--- src/rtl/framebuffer_streamer_pkg.sv ---
// Shared definitions for the OLED framebuffer reader and writer: panel geometry,
// FSM state encodings and the prefetch occupancy helper.
package framebuffer_streamer_pkg;

    localparam int OLED_WIDTH     = 128;
    localparam int OLED_PAGES     = 8;
    localparam int FB_FRAME_BYTES = OLED_WIDTH * OLED_PAGES;

    typedef enum logic [1:0] {
        ST_IDLE  = 2'd0,
        ST_RUN   = 2'd1,
        ST_FLUSH = 2'd2,
        ST_DONE  = 2'd3
    } fb_state_e;

    // Bytes held or owed to the stream once this cycle's handshake has retired one.
    function automatic logic [1:0] pipe_occupancy(input logic [1:0] occ,
                                                  input logic       hs,
                                                  input logic       in_flight);
        pipe_occupancy = occ + {1'b0, in_flight} - {1'b0, hs};
    endfunction

endpackage

--- src/rtl/framebuffer_streamer_skid.sv ---
// fb_skid_buffer: two-entry valid/ready buffer (output register plus one skid entry)
// that absorbs the BRAM read in flight when the sink stalls.
module fb_skid_buffer #(
    parameter int DATA_WIDTH = 8
) (
    input  logic                  clk,
    input  logic                  rst_n,
    input  logic                  flush,
    input  logic                  in_valid,
    input  logic [DATA_WIDTH-1:0] in_data,
    input  logic                  in_last,
    output logic                  out_valid,
    output logic [DATA_WIDTH-1:0] out_data,
    output logic                  out_last,
    input  logic                  out_ready,
    output logic [1:0]            occupancy
);

    logic                  out_valid_r, out_valid_nx_s;
    logic [DATA_WIDTH-1:0] out_data_r,  out_data_nx_s;
    logic                  out_last_r,  out_last_nx_s;
    logic                  skid_valid_r, skid_valid_nx_s;
    logic [DATA_WIDTH-1:0] skid_data_r,  skid_data_nx_s;
    logic                  skid_last_r,  skid_last_nx_s;
    logic                  hs_s;

    assign hs_s = out_valid_r & out_ready;

    // Next-state for the output register and skid entry; the skid always drains first
    always_comb begin
        out_valid_nx_s  = out_valid_r;
        out_data_nx_s   = out_data_r;
        out_last_nx_s   = out_last_r;
        skid_valid_nx_s = skid_valid_r;
        skid_data_nx_s  = skid_data_r;
        skid_last_nx_s  = skid_last_r;
        if (flush) begin
            out_valid_nx_s  = 1'b0;
            skid_valid_nx_s = 1'b0;
        end else if (!out_valid_r || hs_s) begin
            if (skid_valid_r) begin
                out_valid_nx_s  = 1'b1;
                out_data_nx_s   = skid_data_r;
                out_last_nx_s   = skid_last_r;
                skid_valid_nx_s = in_valid;
                skid_data_nx_s  = in_valid ? in_data : skid_data_r;
                skid_last_nx_s  = in_valid ? in_last : skid_last_r;
            end else begin
                out_valid_nx_s  = in_valid;
                out_data_nx_s   = in_valid ? in_data : out_data_r;
                out_last_nx_s   = in_valid ? in_last : out_last_r;
            end
        end else begin
            skid_valid_nx_s = skid_valid_r | in_valid;
            skid_data_nx_s  = in_valid ? in_data : skid_data_r;
            skid_last_nx_s  = in_valid ? in_last : skid_last_r;
        end
    end

    // Buffer state registers
    always_ff @(posedge clk or negedge rst_n) begin
        if (!rst_n) begin
            out_valid_r  <= 1'b0;
            out_data_r   <= {DATA_WIDTH{1'b0}};
            out_last_r   <= 1'b0;
            skid_valid_r <= 1'b0;
            skid_data_r  <= {DATA_WIDTH{1'b0}};
            skid_last_r  <= 1'b0;
        end else begin
            out_valid_r  <= out_valid_nx_s;
            out_data_r   <= out_data_nx_s;
            out_last_r   <= out_last_nx_s;
            skid_valid_r <= skid_valid_nx_s;
            skid_data_r  <= skid_data_nx_s;
            skid_last_r  <= skid_last_nx_s;
        end
    end

    assign out_valid = out_valid_r;
    assign out_data  = out_data_r;
    assign out_last  = out_last_r;
    assign occupancy = {1'b0, out_valid_r} + {1'b0, skid_valid_r};

endmodule

--- src/rtl/framebuffer_streamer.sv ---
// Scans one framebuffer frame out of BRAM port B as a valid/ready byte stream.
// Optional FB_STREAMER_DOUBLE_BUFFER_EN adds swap_req/disp_bank bank flipping.
module framebuffer_streamer
    import framebuffer_streamer_pkg::*;
#(
    parameter int ADDR_WIDTH  = 11,
    parameter int DATA_WIDTH  = 8,
    parameter int FRAME_BYTES = 1024,
    parameter int BASE_ADDR   = 0
) (
    input  logic                  clk,
    input  logic                  rst_n,
    input  logic                  start,
    input  logic                  abort,
    output logic                  busy,
    output logic                  done,
    output logic [ADDR_WIDTH-1:0] mem_addr,
    input  logic [DATA_WIDTH-1:0] mem_rd_data,
    output logic [DATA_WIDTH-1:0] tx_data,
    output logic                  tx_valid,
    input  logic                  tx_ready,
    output logic                  tx_last
`ifdef FB_STREAMER_DOUBLE_BUFFER_EN
    ,
    input  logic                  swap_req,
    output logic                  disp_bank
`endif
);

    localparam int                    CNT_W       = $clog2(FRAME_BYTES + 1);
    localparam logic [ADDR_WIDTH-1:0] BASE_A      = ADDR_WIDTH'(BASE_ADDR);
    localparam logic [ADDR_WIDTH-1:0] BANK_STRIDE = ADDR_WIDTH'(FRAME_BYTES);
    localparam logic [ADDR_WIDTH-1:0] ADDR_ZERO   = {ADDR_WIDTH{1'b0}};
    localparam logic [CNT_W-1:0]      LAST_IDX    = CNT_W'(FRAME_BYTES - 1);
    localparam logic [CNT_W-1:0]      FRAME_CNT   = CNT_W'(FRAME_BYTES);

    fb_state_e             state_r, state_nx_s;
    logic [ADDR_WIDTH-1:0] addr_r, addr_nx_s;
    logic [CNT_W-1:0]      cnt_r, cnt_nx_s;
    logic                  in_flight_r, in_flight_nx_s;
    logic                  in_flight_last_r, in_flight_last_nx_s;
    logic                  busy_r, busy_nx_s;
    logic                  done_r, done_nx_s;
    logic [1:0]            occ_s;
    logic                  hs_s, flush_s, issue_s, start_acc_s;
    logic                  bank_s, swap_pend_s;
    logic [ADDR_WIDTH-1:0] base_cur_s, base_next_s;

    assign hs_s        = tx_valid & tx_ready;
    assign start_acc_s = (state_r == ST_IDLE) && start && !abort;
    assign flush_s     = abort && ((state_r == ST_RUN) || (state_r == ST_FLUSH));
    assign issue_s     = (state_r == ST_RUN) && !abort && (cnt_r != FRAME_CNT) &&
                         (pipe_occupancy(occ_s, hs_s, in_flight_r) < 2'd2);

`ifdef FB_STREAMER_DOUBLE_BUFFER_EN
    logic bank_r, swap_pend_r;

    // Display bank and pending swap; the bank flips only when a new frame is accepted
    always_ff @(posedge clk or negedge rst_n) begin
        if (!rst_n) begin
            bank_r      <= 1'b0;
            swap_pend_r <= 1'b0;
        end else if (start_acc_s) begin
            bank_r      <= bank_r ^ swap_pend_r;
            swap_pend_r <= swap_req;
        end else begin
            swap_pend_r <= swap_pend_r | swap_req;
        end
    end

    assign bank_s      = bank_r;
    assign swap_pend_s = swap_pend_r;
    assign disp_bank   = bank_r;
`else
    assign bank_s      = 1'b0;
    assign swap_pend_s = 1'b0;
`endif

    assign base_cur_s  = BASE_A + (bank_s ? BANK_STRIDE : ADDR_ZERO);
    assign base_next_s = BASE_A + ((bank_s ^ swap_pend_s) ? BANK_STRIDE : ADDR_ZERO);

    // Frame FSM with read address/issue counter and status next-state
    always_comb begin
        state_nx_s          = state_r;
        addr_nx_s           = addr_r;
        cnt_nx_s            = cnt_r;
        in_flight_nx_s      = issue_s;
        in_flight_last_nx_s = issue_s && (cnt_r == LAST_IDX);
        busy_nx_s           = busy_r;
        done_nx_s           = 1'b0;
        case (state_r)
            ST_IDLE: begin
                cnt_nx_s = {CNT_W{1'b0}};
                if (start_acc_s) begin
                    state_nx_s = ST_RUN;
                    addr_nx_s  = base_next_s;
                    busy_nx_s  = 1'b1;
                end else begin
                    addr_nx_s  = base_cur_s;
                    busy_nx_s  = 1'b0;
                end
            end
            ST_RUN: begin
                if (abort) begin
                    state_nx_s = ST_IDLE;
                    addr_nx_s  = base_cur_s;
                    cnt_nx_s   = {CNT_W{1'b0}};
                    busy_nx_s  = 1'b0;
                end else if (issue_s) begin
                    addr_nx_s  = addr_r + ADDR_WIDTH'(1);
                    cnt_nx_s   = cnt_r + CNT_W'(1);
                    state_nx_s = (cnt_r == LAST_IDX) ? ST_FLUSH : ST_RUN;
                end else begin
                    state_nx_s = ST_RUN;
                end
            end
            ST_FLUSH: begin
                if (abort) begin
                    state_nx_s = ST_IDLE;
                    addr_nx_s  = base_cur_s;
                    cnt_nx_s   = {CNT_W{1'b0}};
                    busy_nx_s  = 1'b0;
                end else if (hs_s && tx_last) begin
                    state_nx_s = ST_DONE;
                    done_nx_s  = 1'b1;
                end else begin
                    state_nx_s = ST_FLUSH;
                end
            end
            ST_DONE: begin
                state_nx_s = ST_IDLE;
                addr_nx_s  = base_cur_s;
                cnt_nx_s   = {CNT_W{1'b0}};
                busy_nx_s  = 1'b0;
            end
            default: begin
                state_nx_s = ST_IDLE;
                addr_nx_s  = base_cur_s;
                cnt_nx_s   = {CNT_W{1'b0}};
                busy_nx_s  = 1'b0;
            end
        endcase
    end

    // FSM, counter and status registers
    always_ff @(posedge clk or negedge rst_n) begin
        if (!rst_n) begin
            state_r          <= ST_IDLE;
            addr_r           <= BASE_A;
            cnt_r            <= {CNT_W{1'b0}};
            in_flight_r      <= 1'b0;
            in_flight_last_r <= 1'b0;
            busy_r           <= 1'b0;
            done_r           <= 1'b0;
        end else begin
            state_r          <= state_nx_s;
            addr_r           <= addr_nx_s;
            cnt_r            <= cnt_nx_s;
            in_flight_r      <= in_flight_nx_s;
            in_flight_last_r <= in_flight_last_nx_s;
            busy_r           <= busy_nx_s;
            done_r           <= done_nx_s;
        end
    end

    // Read data returns one clock after issue; an abort discards it via the flush
    fb_skid_buffer #(.DATA_WIDTH(DATA_WIDTH)) u_skid (
        .clk       (clk),
        .rst_n     (rst_n),
        .flush     (flush_s),
        .in_valid  (in_flight_r),
        .in_data   (mem_rd_data),
        .in_last   (in_flight_last_r),
        .out_valid (tx_valid),
        .out_data  (tx_data),
        .out_last  (tx_last),
        .out_ready (tx_ready),
        .occupancy (occ_s)
    );

    assign mem_addr = addr_r;
    assign busy     = busy_r;
    assign done     = done_r;

endmodule

--- config.mk ---
export PLATFORM = ihp-sg13g2
export DESIGN_NAME = framebuffer_streamer
export DESIGN_NICKNAME = d
export VERILOG_FILES = /design/src/rtl/framebuffer_streamer_pkg.sv /design/src/rtl/framebuffer_streamer_skid.sv /design/src/rtl/framebuffer_streamer.sv
export SDC_FILE = /design/constraint.sdc
export NUM_CORES = 1
export LEC_CHECK = 0
export ABC_AREA = 1
export BUFFER_PORTS_ARGS = -buffer_cell sg13g2_buf_2
export CORE_MARGIN = 25
export CORE_UTILIZATION = 40
export CTS_CLUSTER_DIAMETER = 150
export DETAILED_ROUTE_END_ITERATION = 7
export GPL_TIMING_DRIVEN = 0
export PLACE_DENSITY = 0.58
export RECOVER_POWER = 25
export SLEW_MARGIN = 20
export SYNTH_ARGS = -nofsm -noshare
export SYNTH_HDL_FRONTEND = slang
export SYNTH_SLANG_ARGS = --single-unit
--- constraint.sdc ---
create_clock -name clk -period 1.38 [get_ports clk]
set_input_delay 0.069 -clock clk [delete_from_list [all_inputs] [get_ports clk]]
set_output_delay 0.069 -clock clk [all_outputs]
set_load 0.03 [all_outputs]
* Word-level counts from Yosys, hierarchy flattened
Index checks and enable logic that the tools add are counted.
Cells by class: reductions and logical operators 20, multiplexer cells 36, add/subtract/negate cells 5, bitwise logic cells 3, order comparisons 1, equal/unequal tests 10
Operators with widths (number):
- $pmux 11 s3 | 2
- $mux 11 | 5
- $mux 8 | 5
- $add 11x1->11 const B | 2
- $mux 1 | 17
- $eq 11x10->1 const B | 1
- $ne 11x11->1 const B | 1
- $mux 2 | 5
- $logic_and 1x1->1 | 8
- $pmux 2 s4 | 1
- $eq 2x2->1 const B | 2
- $ne 2x1->1 const B | 2
- $ne 2x2->1 const B | 2
- $reduce_and 2->1 | 2
- $reduce_bool 2->1 | 2
- $reduce_or 2->1 | 2
- $ne 3x3->1 const B | 1
- $pmux 1 s3 | 1
- $reduce_and 3->1 | 1
- $add 1x1->2 | 1
- $add 2x1->2 | 1
- $eq 2x1->1 const B | 1
- $logic_not 1->1 | 2
- $logic_not 2->1 | 1
- other kinds (6) | 7
Word-level totals: flip-flop bits (word level) 48, input port bits 13

* Longest topological paths before layout
Gate-level depths: netlist (run 1).
word-level depth 8, mapped depth 12

* Cells and area by module
From an unflattened synthesis (run 1), not the netlist that was laid out.
Second synthesis, totals: cells, all modules 290, area, all modules 4410.8 um^2
By module, submodules not included:
- framebuffer_streamer | area each 2600.0 um^2, instances 1, cells an instance 168
- fb_skid_buffer | area each 1810.8 um^2, instances 1, cells an instance 122

* Worst setup path after synthesis (run 1)
No wires, ideal clock.
kind reg-to-reg, start reg addr_r[0] (netlist: mem_addr[0]), end reg addr_r[10] (netlist: mem_addr[10]), clock period less this slack 1110 ps, data arrival time 989 ps, stages on the path, launching flop included 8, slack 270 ps, data required time 1259 ps, path buffers 0, path through dfrbpq_1 > nand2_2 > nor3_2 > nand4_1 > nor3_2 > nand3_1 > nand2b_1 > nor2b_1
Between the ends: longest elaborated chain between the ends 4
RTL lines:
- from (decl) | RTL line framebuffer_streamer.sv:38 | logic [ADDR_WIDTH-1:0] addr_r, addr_nx_s;
- from (signal assigned) | RTL line framebuffer_streamer.sv:157 | addr_r <= addr_nx_s;
- $add 11x1->11 | RTL line framebuffer_streamer.sv:110 | addr_nx_s = addr_r + ADDR_WIDTH'(1);
- $mux 11 | RTL line framebuffer_streamer.sv:109 | end else if (issue_s) begin
- $mux 11 | RTL line framebuffer_streamer.sv:104 | if (abort) begin
- $pmux 11 s3 | RTL line framebuffer_streamer.sv:91 | case (state_r)
Every way passes these cells. The select of a mux whose other input is x is not followed. A chain may end at the register's enable or synchronous reset.

* Final worst setup path (run 1)
start reg state_r[1], end reg cnt_r[8]
Between the ends: longest elaborated chain between the ends 6
RTL lines:
- from (decl) | RTL line framebuffer_streamer.sv:37 | fb_state_e state_r, state_nx_s;
- from (signal assigned) | RTL line framebuffer_streamer.sv:156 | state_r <= state_nx_s;
- $eq 2x1->1 | RTL line framebuffer_streamer.sv:52, framebuffer_streamer.sv:91
- $logic_and 1x1->1 (3 in series) | RTL line framebuffer_streamer.sv:52 | assign issue_s = (state_r == ST_RUN) && !abort && (cnt_r != FRAME_CNT) &&
- $ne 3x3->1 (no source line)
- $reduce_and 2->1 (no source line)
- to (signal assigned) | RTL line framebuffer_streamer.sv:150 | cnt_r <= {CNT_W{1'b0}};
- to (signal assigned) | RTL line framebuffer_streamer.sv:158 | cnt_r <= cnt_nx_s;
- to (decl) | RTL line framebuffer_streamer.sv:39 | logic [CNT_W-1:0] cnt_r, cnt_nx_s;
Several ways; a longest one is shown, not always the timed one.

==> results.py, run 1 <==
metrics = {
    "run_status": {
        "run_status": "completed",
    },
    "detailed_routing": {
        "routed_wl_mm": 7.36,
        "drc": 0,
        "avgViaCountPerCell": 5.58,
        "ant_nets": 0,
        "first_pass_iters": 4,
        "vias": 1758,
        "drt_iter0_drc": 112,
        "wire_per_inst_um": 23.4,
    },
    "cts": {
        "clock_sinks": 48,
        "cts_made_buffers": 9,
        "h-tree-depth": 3,
        "clkLatencyLatePin_ps": 230,
        "clkTransAtPathRegs_ps": 50,
        "cts_tree": "built",
        "cts_buffer_depth": 2,
        "root_buffer": "buf_4",
    },
    "layout": {
        "area_delta_synth_final_pct": 14.1,
        "drive_gt1_frac": 0.225,
        "finish.utilization": 0.477,
        "final_common_cell": "dfrbpq_1",
        "final_cell_mix": "48 x dfrbpq_1, 37 x buf_2, 35 x nand2_1, 34 x inv_1, 29 x o21ai_1",
        "final_area_sq_um": 4750,
        "nets": 330,
        "diodes": 0,
    },
    "synthesis": {
        "muxShareOfSynthArea": 0.0393,
        "synth_compound_area_frac": 0.108,
        "syn_area_per_cell_sq_um": 16.5,
        "ys_ff_latch": 48,
        "synth_fp_nets": 265,
        "synth_comb_area_leader": "simple AND/OR/NAND/NOR gates",
        "postSynthCellCount": 252,
        "synth_xor_area_frac": 0.00698,
        "synth_top_area_frac": 0.565,
        "synth_area_sq_um": 4160,
        "ys_warn_count": 1,
        "yosys.area_share.simple": 0.210,
        "synth_top_area_cell": "dfrbpq_1",
        "post_synth_num_cell_types": 24,
        "ys_top_cells_by_area": "dfrbpq_1 57%, o21ai_1 6.3%, nand2_1 6.1%",
        "ys_seq_area_frac": 0.565,
    },
    "floorplanning": {
        "dieWidth_um": 152,
        "ios": 36,
        "fp.dieH_um": 152,
        "start_util": 0.418,
        "dieArea_sq_um": 23100,
        "fp-row-count": 26,
        "core-area_sq_um": 9950,
        "n_tap_cell": 0,
    },
    "place": {
        "portBuffers": 35,
        "gp_congestion": 0.475,
        "hpwl_mm": 5.70,
        "place_area_sq_um": 4590,
    },
    "min_path": {
        "min_path_type": "in2reg",
    },
    "sta": {
        "skew_ps": 8.96,
        "tns_ps": 0,
        "maxSlewViolCount": 0,
        "worstMarginPinSlew_ps": 234,
        "maxSlewHeadroom": 0.907,
        "holdWs_ps": 32.7,
        "fin_crit_sh": 0.928,
        "setup_violations": 0,
        "hold_viol_final": 0,
        "drv_fanout": 0,
        "fin_crit_ps": 1280,
        "rsz0062_at_grt": "no",
        "fmax_ghz": 0.781,
    },
    "setup_path": {
        "start_kind": "register",
        "path_cells": "xnor2_1 -> nor2_2 -> buf_1 -> nand2_2 -> buf_2 -> inv_2 -> nor2_2 -> nor3_1",
        "path_delay_family": "buffers and inverters",
        "endpoint_kind": "register",
        "crit_type": "reg2reg",
        "ff2ff_setup_slack_ps": 100,
        "path_buf_inv": 3,
        "max_stage_delay_ps": 210,
        "crit_path_max_fanout": 8,
        "cpMostUsedCell": "nor2_2",
        "critical-path-slowest-cell": "dfrbpq_1",
        "required_ps": 1470,
        "worstPathArrival_ps": 1370,
    },
    "pwr": {
        "p_leak_nw": 342,
        "peakVddDrop_mv": 4.65,
        "power_density_nw_per_um2": 790,
        "power.total_mw": 3.75,
    },
    "global_route": {
        "grt_pass1_vias": 1859,
        "antenna_found_initial": 0,
        "grt_first_pass_wirelength_mm": 11.8,
        "track_usage": 0.0451,
        "overflow": 0,
        "grt_max_degree": 9,
    },
    "run": {
        "drv_cap": 0,
    },
}
==> tightest hold or removal path: stages <==
cell and delay, ps:
buf_2 60, nand2_1 50, o21ai_1 50
==> Yosys cell counts (all sizes together) <==
cell,instances
a21o,3
a21oi,15
a22oi,1
buf,7
dfrbpq,48
inv,38
mux2,9
nand2,42
nand2b,4
nand3,7
nand4,5
nor2,25
nor2b,5
nor3,12
o21ai,29
xnor2,2
==> layout make-up <==
| cell class | instances | area [sq um] |
|---|---|---|
| inverter | 38 | 214 |
| multi-input combinational | 159 | 1520 |
| sequential | 48 | 2350 |
| timing repair buffer | 54 | 454 |
| buffer | 7 | 79.8 |
| clock buffer | 9 | 131 |
| fill | 608 | 5210 |
==> metrics by stage <==
| step | instances | setup slack (ps) |
|---|---|---|
| finish | 315 | 99.9 |
| detailed placement | 303 | -15.6 |
| floorplan | 252 | 270 |
| global route | 315 | 1.41 |
| global placement | 287 | 185 |
| CTS | 315 | 28.9 |
==> routing by layer <==
metal | track usage | vias up | wire length, um
Metal5 | 0 | - | 0
Metal4 | 0.000965 | 0 | 49
Metal3 | 0.0695 | 8 | 3090
Metal2 | 0.115 | 766 | 4210
Metal1 | - | 984 | -
==> kinds of logic (layout without fill, tap and decap cells) <==
family,after synthesis,after routing
AOI/OAI and AO/OA,48,48
and+or+nand+nor,100,100
xor gates and xnor gates,2,2
DFF,48,48
muxes,9,9
buffers and inverters,45,108
==> flip-flops by register name (all words and copies together), names as in the netlist <==
signal               flops
u_skid.skid_last_r       1
busy                     1
in_flight_r              1
cnt_r                   11
u_skid.skid_valid_r      1
u_skid.out_last          1
u_skid.out_valid         1
u_skid.skid_data_r       8
mem_addr                11
u_skid.out_data          8
done                     1
state_r                  2
in_flight_last_r         1
==> final timing paths <==
check | startpoint | end | cells after the start
min | start | busy | 3
min in group asynchronous | rst_n | u_skid.skid_valid_r | 3
max reg2reg | state_r[1] | cnt_r[8] | 8
min reg2reg | u_skid.skid_data_r[7] | u_skid.skid_data_r[7] | 2
max | state_r[1] | cnt_r[8] | 8
max in group asynchronous | rst_n | mem_addr[2] | 4
==> report_power, final <==
part / switching [mW] / internal, mW
logic: 0.490 / 0.333
registers: 0.110 / 2.29
clock network: 0.289 / 0.240
==> what timing repair did <==
| item | CTS | global route |
|---|---|---|
| setup buffers | 3 | 0 |
| endpoints found under the hold margin | 0 | 0 |
| setup endpoints to repair | 5 | 28 |
| hold buffers | 0 | 0 |
| pin swaps | 1 | 0 |
| resized for setup | 1 | 4 |
(Power assumes the default switching activity.)
==> inputs of run 2 (changes only) <==
--- a/config.mk
+++ b/config.mk
@@ -5,14 +5,13 @@
 export SDC_FILE = /design/constraint.sdc
 export NUM_CORES = 1
 export LEC_CHECK = 0
-export ABC_AREA = 1
-export BUFFER_PORTS_ARGS = -buffer_cell sg13g2_buf_2
 export CORE_MARGIN = 25
 export CORE_UTILIZATION = 40
 export CTS_CLUSTER_DIAMETER = 150
 export DETAILED_ROUTE_END_ITERATION = 7
+export DONT_BUFFER_PORTS = 1
 export GPL_TIMING_DRIVEN = 0
-export PLACE_DENSITY = 0.58
+export PLACE_DENSITY = 0.54
 export RECOVER_POWER = 25
 export SLEW_MARGIN = 20
 export SYNTH_ARGS = -nofsm -noshare
==> results.py, run 2 <==
metrics = {
    "global_route": {
        "grt_pass1_vias": 1910,
        "grt_first_pass_wirelength_mm": 13.0,
        "overflow": 0,
        "antenna_found_initial": 0,
        "grt_max_degree": 49,
        "track_usage": 0.0481,
    },
    "synthesis": {
        "netlist_top_cells_count": "48 x dfrbpq_1, 22 x nand2_1, 20 x nor2_1",
        "ys_seq_area_frac": 0.541,
        "synth_top_area_cell": "dfrbpq_1",
        "synth_fp_nets": 257,
        "postSynthCellCount": 244,
        "synth_area_sq_um": 4350,
        "syn_area_per_cell_sq_um": 17.8,
        "ys_top_cells_by_area": "dfrbpq_1 54%, mux2_1 7.1%, nand2_1 3.7%",
        "post_synth_num_cell_types": 31,
        "synth_top_area_frac": 0.541,
        "ys_warn_count": 1,
        "synth.most_common_cell": "dfrbpq_1",
        "synthFlopType": "dfrbpq_1",
        "ys_ff_latch": 48,
    },
    "setup_path": {
        "rr_startpoint": "u_skid.out_valid",
        "start_kind": "register",
        "reg2regPathDepth": 10,
        "crit_path_max_fanout": 6,
        "worstPathArrival_ps": 1450,
        "ff2ff_setup_slack_ps": 40,
        "endpoint_kind": "register",
        "required_ps": 1490,
        "r2r-end": "mem_addr[10]",
        "crit_type": "reg2reg",
    },
    "floorplanning": {
        "dieWidth_um": 154,
        "fp.dieH_um": 154,
        "fp-row-count": 27,
        "ios": 36,
        "n_tap_cell": 0,
        "start_util": 0.411,
        "core-area_sq_um": 10600,
        "dieArea_sq_um": 23800,
    },
    "detailed_routing": {
        "drt_iter0_drc": 122,
        "ant_nets": 0,
        "wl_metal2_mm": 4.26,
        "first_pass_iters": 4,
        "vias": 1859,
        "wl_metal3_mm": 3.49,
        "wire_per_inst_um": 27.1,
        "route.metal4.wl_um": 222,
        "routed_wl_mm": 7.97,
        "drc": 0,
        "avgViaCountPerCell": 6.32,
    },
    "sta": {
        "drv_fanout": 1,
        "fin_crit_ps": 1340,
        "fmax_ghz": 0.747,
        "hold_viol_final": 0,
        "worstMarginPinSlew_ps": 674,
        "rsz0062_at_grt": "yes",
        "skew_ps": 3.37,
        "maxSlewViolCount": 0,
        "maxSlewHeadroom": 0.731,
        "setup_violations": 0,
        "fin_crit_sh": 0.970,
    },
    "cts": {
        "h-tree-depth": 3,
        "root_buffer": "buf_4",
        "cts_made_buffers": 9,
        "clkTransAtPathRegs_ps": 50,
        "clkLatencyLatePin_ps": 230,
        "cts_buffer_depth": 2,
        "cts_tree": "built",
        "clock_sinks": 48,
    },
    "layout": {
        "nets": 309,
        "final_common_cell": "dfrbpq_1",
        "nFillCells": 638,
        "area_delta_synth_final_pct": 13.2,
        "drive_gt1_frac": 0.109,
        "diodes": 0,
        "final_cell_mix": "45 x dfrbpq_1, 29 x buf_1, 21 x nand2_1, 20 x nor2_1",
        "finish.utilization": 0.465,
    },
    "run_status": {
        "violations": "fanout limit",
        "run_status": "finished with violations",
    },
    "place": {
        "hpwl_mm": 5.59,
        "gp_congestion": 0.495,
        "portBuffers": 0,
    },
    "pwr": {
        "peakVddDrop_mv": 6.86,
        "p_leak_nw": 373,
        "power_density_nw_per_um2": 603,
        "power.total_mw": 2.97,
    },
    "min_path": {
        "worstHoldStart": "abort",
        "min_path_type": "in2reg",
        "hold_depth": 2,
        "min_to": "u_skid.out_valid",
    },
    "run": {
        "drv_cap": 0,
    },
}
==> run 2: stage by stage <==
step / hold WS (ps) / TNS (ps) / setup slack [ps] / area (sq um) / instances
after floorplan: 166 / 0 / 121 / 4350 / 244
after global placement: 194 / -231 / -56.3 / 4350 / 244
after detailed placement: 193 / -3730 / -374 / 4430 / 256
after CTS: -54.1 / -27.6 / -27.6 / 4860 / 289
after global routing: 5.64 / -259 / -51.7 / 4920 / 294
final: 19.4 / 0 / 40.8 / 4920 / 294
==> run 2: metal layers <==
layer | track usage | vias to the layer above | share of wire
Metal2 | 0.126 | 848 | 0.53
Metal4 | 0 | 0 | 0.028
Metal5 | 0 | - | 0
Metal3 | 0.0723 | 29 | 0.44
Metal1 | - | 982 | -
==> run 2: kinds of logic after synthesis <==
kind of cell,share of synthesized area
AO/OA/AOI/OAI,0.0810
XOR/XNOR,0.0267
buffers and inverters,0.0543
flip-flops,0.541
multiplexers,0.0710
AND/OR/NAND/NOR,0.226
==> run 2: how the worst max path moves through the flow <==
stage          slack (ps)      endpoint             start
2_1_floorplan         120   mem_addr[7]  u_skid.out_valid
3_3_place_gp          -60   mem_addr[7]  u_skid.out_valid
3_5_place_dp         -370   mem_addr[7]  u_skid.out_valid
4_1_cts               -30      cnt_r[1]  u_skid.out_valid
5_1_grt               -50   mem_addr[7]  u_skid.out_valid
6_report               40  mem_addr[10]  u_skid.out_valid
==> run 2: timing repair <==
action	4_1_cts	5_1_grt
setup buffers	18	7
resized for setup	15	11
gates cloned	0	0
setup endpoints to repair	27	26
endpoints found under the hold margin	66	48
hold buffers	9	1
pin swaps	7	7
==> run 2: layout make-up <==
type / instances / area (sq um) / share of cell area
Sequential cell: 48 / 2360 / 0.479
Multi-Input combinational cell: 169 / 1770 / 0.360
Timing Repair Buffer: 42 / 463 / 0.0940
Clock buffer: 9 / 131 / 0.0265
Buffer: 11 / 107 / 0.0218
Inverter: 15 / 94.3 / 0.0192
==> run 2: report_power, final <==
part | internal (mW) | total, mW | switching, mW
Clock | 0.240 | 0.532 | 0.292
Sequential | 2.08 | 2.21 | 0.132
Combinational | 0.114 | 0.218 | 0.104
Total | 2.44 | 2.97 | 0.528
==> run 2: critical path: stages (launching register included) <==
cell and delay (ps):
dfrbpq_2 250, nand3b_1 80, buf_1 90, nand3b_1 100, buf_4 100, or3_1 160
buf_8 90, inv_8 30, buf_16 70, nand4_1 110, mux2_1 160
==> inputs of run 3 (changes only) <==
--- a/config.mk
+++ b/config.mk
@@ -5,13 +5,16 @@
 export SDC_FILE = /design/constraint.sdc
 export NUM_CORES = 1
 export LEC_CHECK = 0
+export CELL_PAD_IN_SITES_DETAIL_PLACEMENT = 0
+export CELL_PAD_IN_SITES_GLOBAL_PLACEMENT = 1
 export CORE_MARGIN = 25
 export CORE_UTILIZATION = 40
+export CTS_BUF_LIST = sg13g2_buf_4
 export CTS_CLUSTER_DIAMETER = 150
 export DETAILED_ROUTE_END_ITERATION = 7
 export DONT_BUFFER_PORTS = 1
 export GPL_TIMING_DRIVEN = 0
-export PLACE_DENSITY = 0.54
+export PLACE_DENSITY = 0.65
 export RECOVER_POWER = 25
 export SLEW_MARGIN = 20
 export SYNTH_ARGS = -nofsm -noshare
==> results.py, run 3 (same netlist as run 2, synthesis figures left out) <==
metrics = {
    "run_status": {
        "run_status": "finished with violations",
        "violations": "fanout limit",
    },
    "floorplanning": {
        "dieWidth_um": 154,
        "dieArea_sq_um": 23800,
        "core-area_sq_um": 10600,
        "fp.dieH_um": 154,
        "ios": 36,
        "n_tap_cell": 0,
        "fp-row-count": 27,
        "start_util": 0.411,
    },
    "setup_path": {
        "worstPathArrival_ps": 1390,
        "endpoint_kind": "register",
        "max_stage_delay_ps": 240,
        "path_cells": "nor4_1 -> and4_1 -> or3_1 -> buf_8 -> inv_8 -> buf_16 -> nand4_1 -> mux2_1",
        "path_buf_inv": 3,
        "start_kind": "register",
        "crit_type": "reg2reg",
        "required_ps": 1500,
        "critical-path-slowest-cell": "dfrbpq_1",
        "crit_path_max_fanout": 8,
        "path_delay_family": "simple AND/OR/NAND/NOR gates",
    },
    "sta": {
        "hold_viol_final": 0,
        "worstMarginPinSlew_ps": 676,
        "fin_crit_sh": 0.918,
        "skew_ps": 3.77,
        "drv_fanout": 1,
        "maxSlewViolCount": 0,
        "maxSlewHeadroom": 0.730,
        "setup_violations": 0,
        "fin_crit_ps": 1270,
        "rsz0062_at_grt": "no",
        "fmax_ghz": 0.789,
    },
    "layout": {
        "final_area_sq_um": 4910,
        "finish.utilization": 0.464,
        "nets": 307,
        "instances_no_fill": 292,
        "area_delta_synth_final_pct": 13.1,
        "final_common_cell": "dfrbpq_1",
        "final_cell_mix": "45 x dfrbpq_1, 27 x buf_1, 22 x nand2_1, 20 x nor2_1",
        "drive_gt1_frac": 0.0993,
        "diodes": 0,
    },
    "place": {
        "portBuffers": 0,
        "place_area_sq_um": 4430,
        "gp_congestion": 0.493,
        "dp_cells": 256,
        "hpwl_mm": 5.59,
    },
    "global_route": {
        "grt_max_degree": 49,
        "overflow": 0,
        "grt_pass1_vias": 1911,
        "grt_first_pass_wirelength_mm": 13.0,
        "antenna_found_initial": 0,
        "track_usage": 0.0491,
    },
    "min_path": {
        "min_path_type": "in2reg",
    },
    "detailed_routing": {
        "ant_nets": 0,
        "wire_per_inst_um": 27.6,
        "wl_metal2_mm": 4.49,
        "route.metal4.wl_um": 51,
        "drc": 0,
        "avgViaCountPerCell": 6.41,
        "wl_metal3_mm": 3.53,
        "vias": 1872,
        "first_pass_iters": 4,
        "drt_iter0_drc": 95,
        "routed_wl_mm": 8.07,
    },
    "cts": {
        "clkLatencyLatePin_ps": 230,
        "root_buffer": "buf_4",
        "cts_made_buffers": 9,
        "clock_sinks": 48,
        "cts_buffer_depth": 2,
        "cts_tree": "built",
        "h-tree-depth": 3,
        "clkTransAtPathRegs_ps": 50,
    },
    "pwr": {
        "power_density_nw_per_um2": 607,
        "power.total_mw": 2.98,
        "peakVddDrop_mv": 4.18,
        "p_leak_nw": 375,
    },
    "run": {
        "drv_cap": 0,
    },
}
-- run 3: cell count changes in the layout (fill, tap and decap cells not counted) --
cell / previous run / this run
nor3_2: 1 / 0
nand2_1: 21 / 22
nand2_2: 1 / 0
dlygate4sd3_1: 9 / 10
buf_2: 10 / 7
buf_1: 29 / 27
nor3_1: 1 / 2
buf_4: 11 / 13
-- run 3: power by group --
group / internal, mW / switching [mW]
clock network: 0.240 / 0.302
registers: 2.08 / 0.131
logic: 0.120 / 0.107
total: 2.44 / 0.540
-- run 3: worst reg2reg max path: cells and delay by family, from the launching register on --
kind	cells	stage delay, ps
flops	1	240
buf+inv	3	180
simple gates	4	570
mux	1	170
-- run 3: per-layer routing --
layer / global-route usage / share of wire / vias up
Metal5: 0 / 0 / -
Metal4: 0 / 0.0063 / 0
Metal2: 0.127 / 0.56 / 880
Metal3: 0.0755 / 0.44 / 17
Metal1: - / - / 975
-- run 3: final timing paths --
check	depth (start not counted)	slack, ps	startpoint	end
worst max-delay path	8	110	cnt_r[1]	mem_addr[7]
worst min-delay path	4	70	start	busy
worst max register to register	8	110	cnt_r[1]	mem_addr[7]
worst min register to register	1	320	u_skid.skid_data_r[6]	u_skid.skid_data_r[6]
max in group asynchronous	1	720	rst_n	u_skid.out_last
min in group asynchronous	1	620	rst_n	mem_addr[1]
-- run 3: final cells by class --
| cell class | instances | area [sq um] |
|---|---|---|
| fillers | 634 | 5670 |
| flip-flops and latches | 48 | 2360 |
| multi-input cells | 169 | 1760 |
| repair buffers | 40 | 466 |
| clock buffers | 9 | 131 |
| plain buffers | 11 | 107 |
| inverters | 15 | 94.3 |
-- run 3: metrics by stage --
stage	setup TNS, ps	hold WS [ps]	setup slack (ps)
2_1_floorplan	0	166	121
3_3_place_gp	-228	192	-60.0
3_5_place_dp	-3330	190	-333
4_1_cts	0	-60.3	7.67
5_1_grt	0	86.6	2.11
6_report	0	69.6	112
-- run 3: timing repair --
action	4_1_cts	5_1_grt
setup endpoints to repair	26	32
gates resized for setup	17	8
endpoints found under the hold margin	66	49
pin swaps	6	4
setup buffers	21	1
hold buffers	9	2
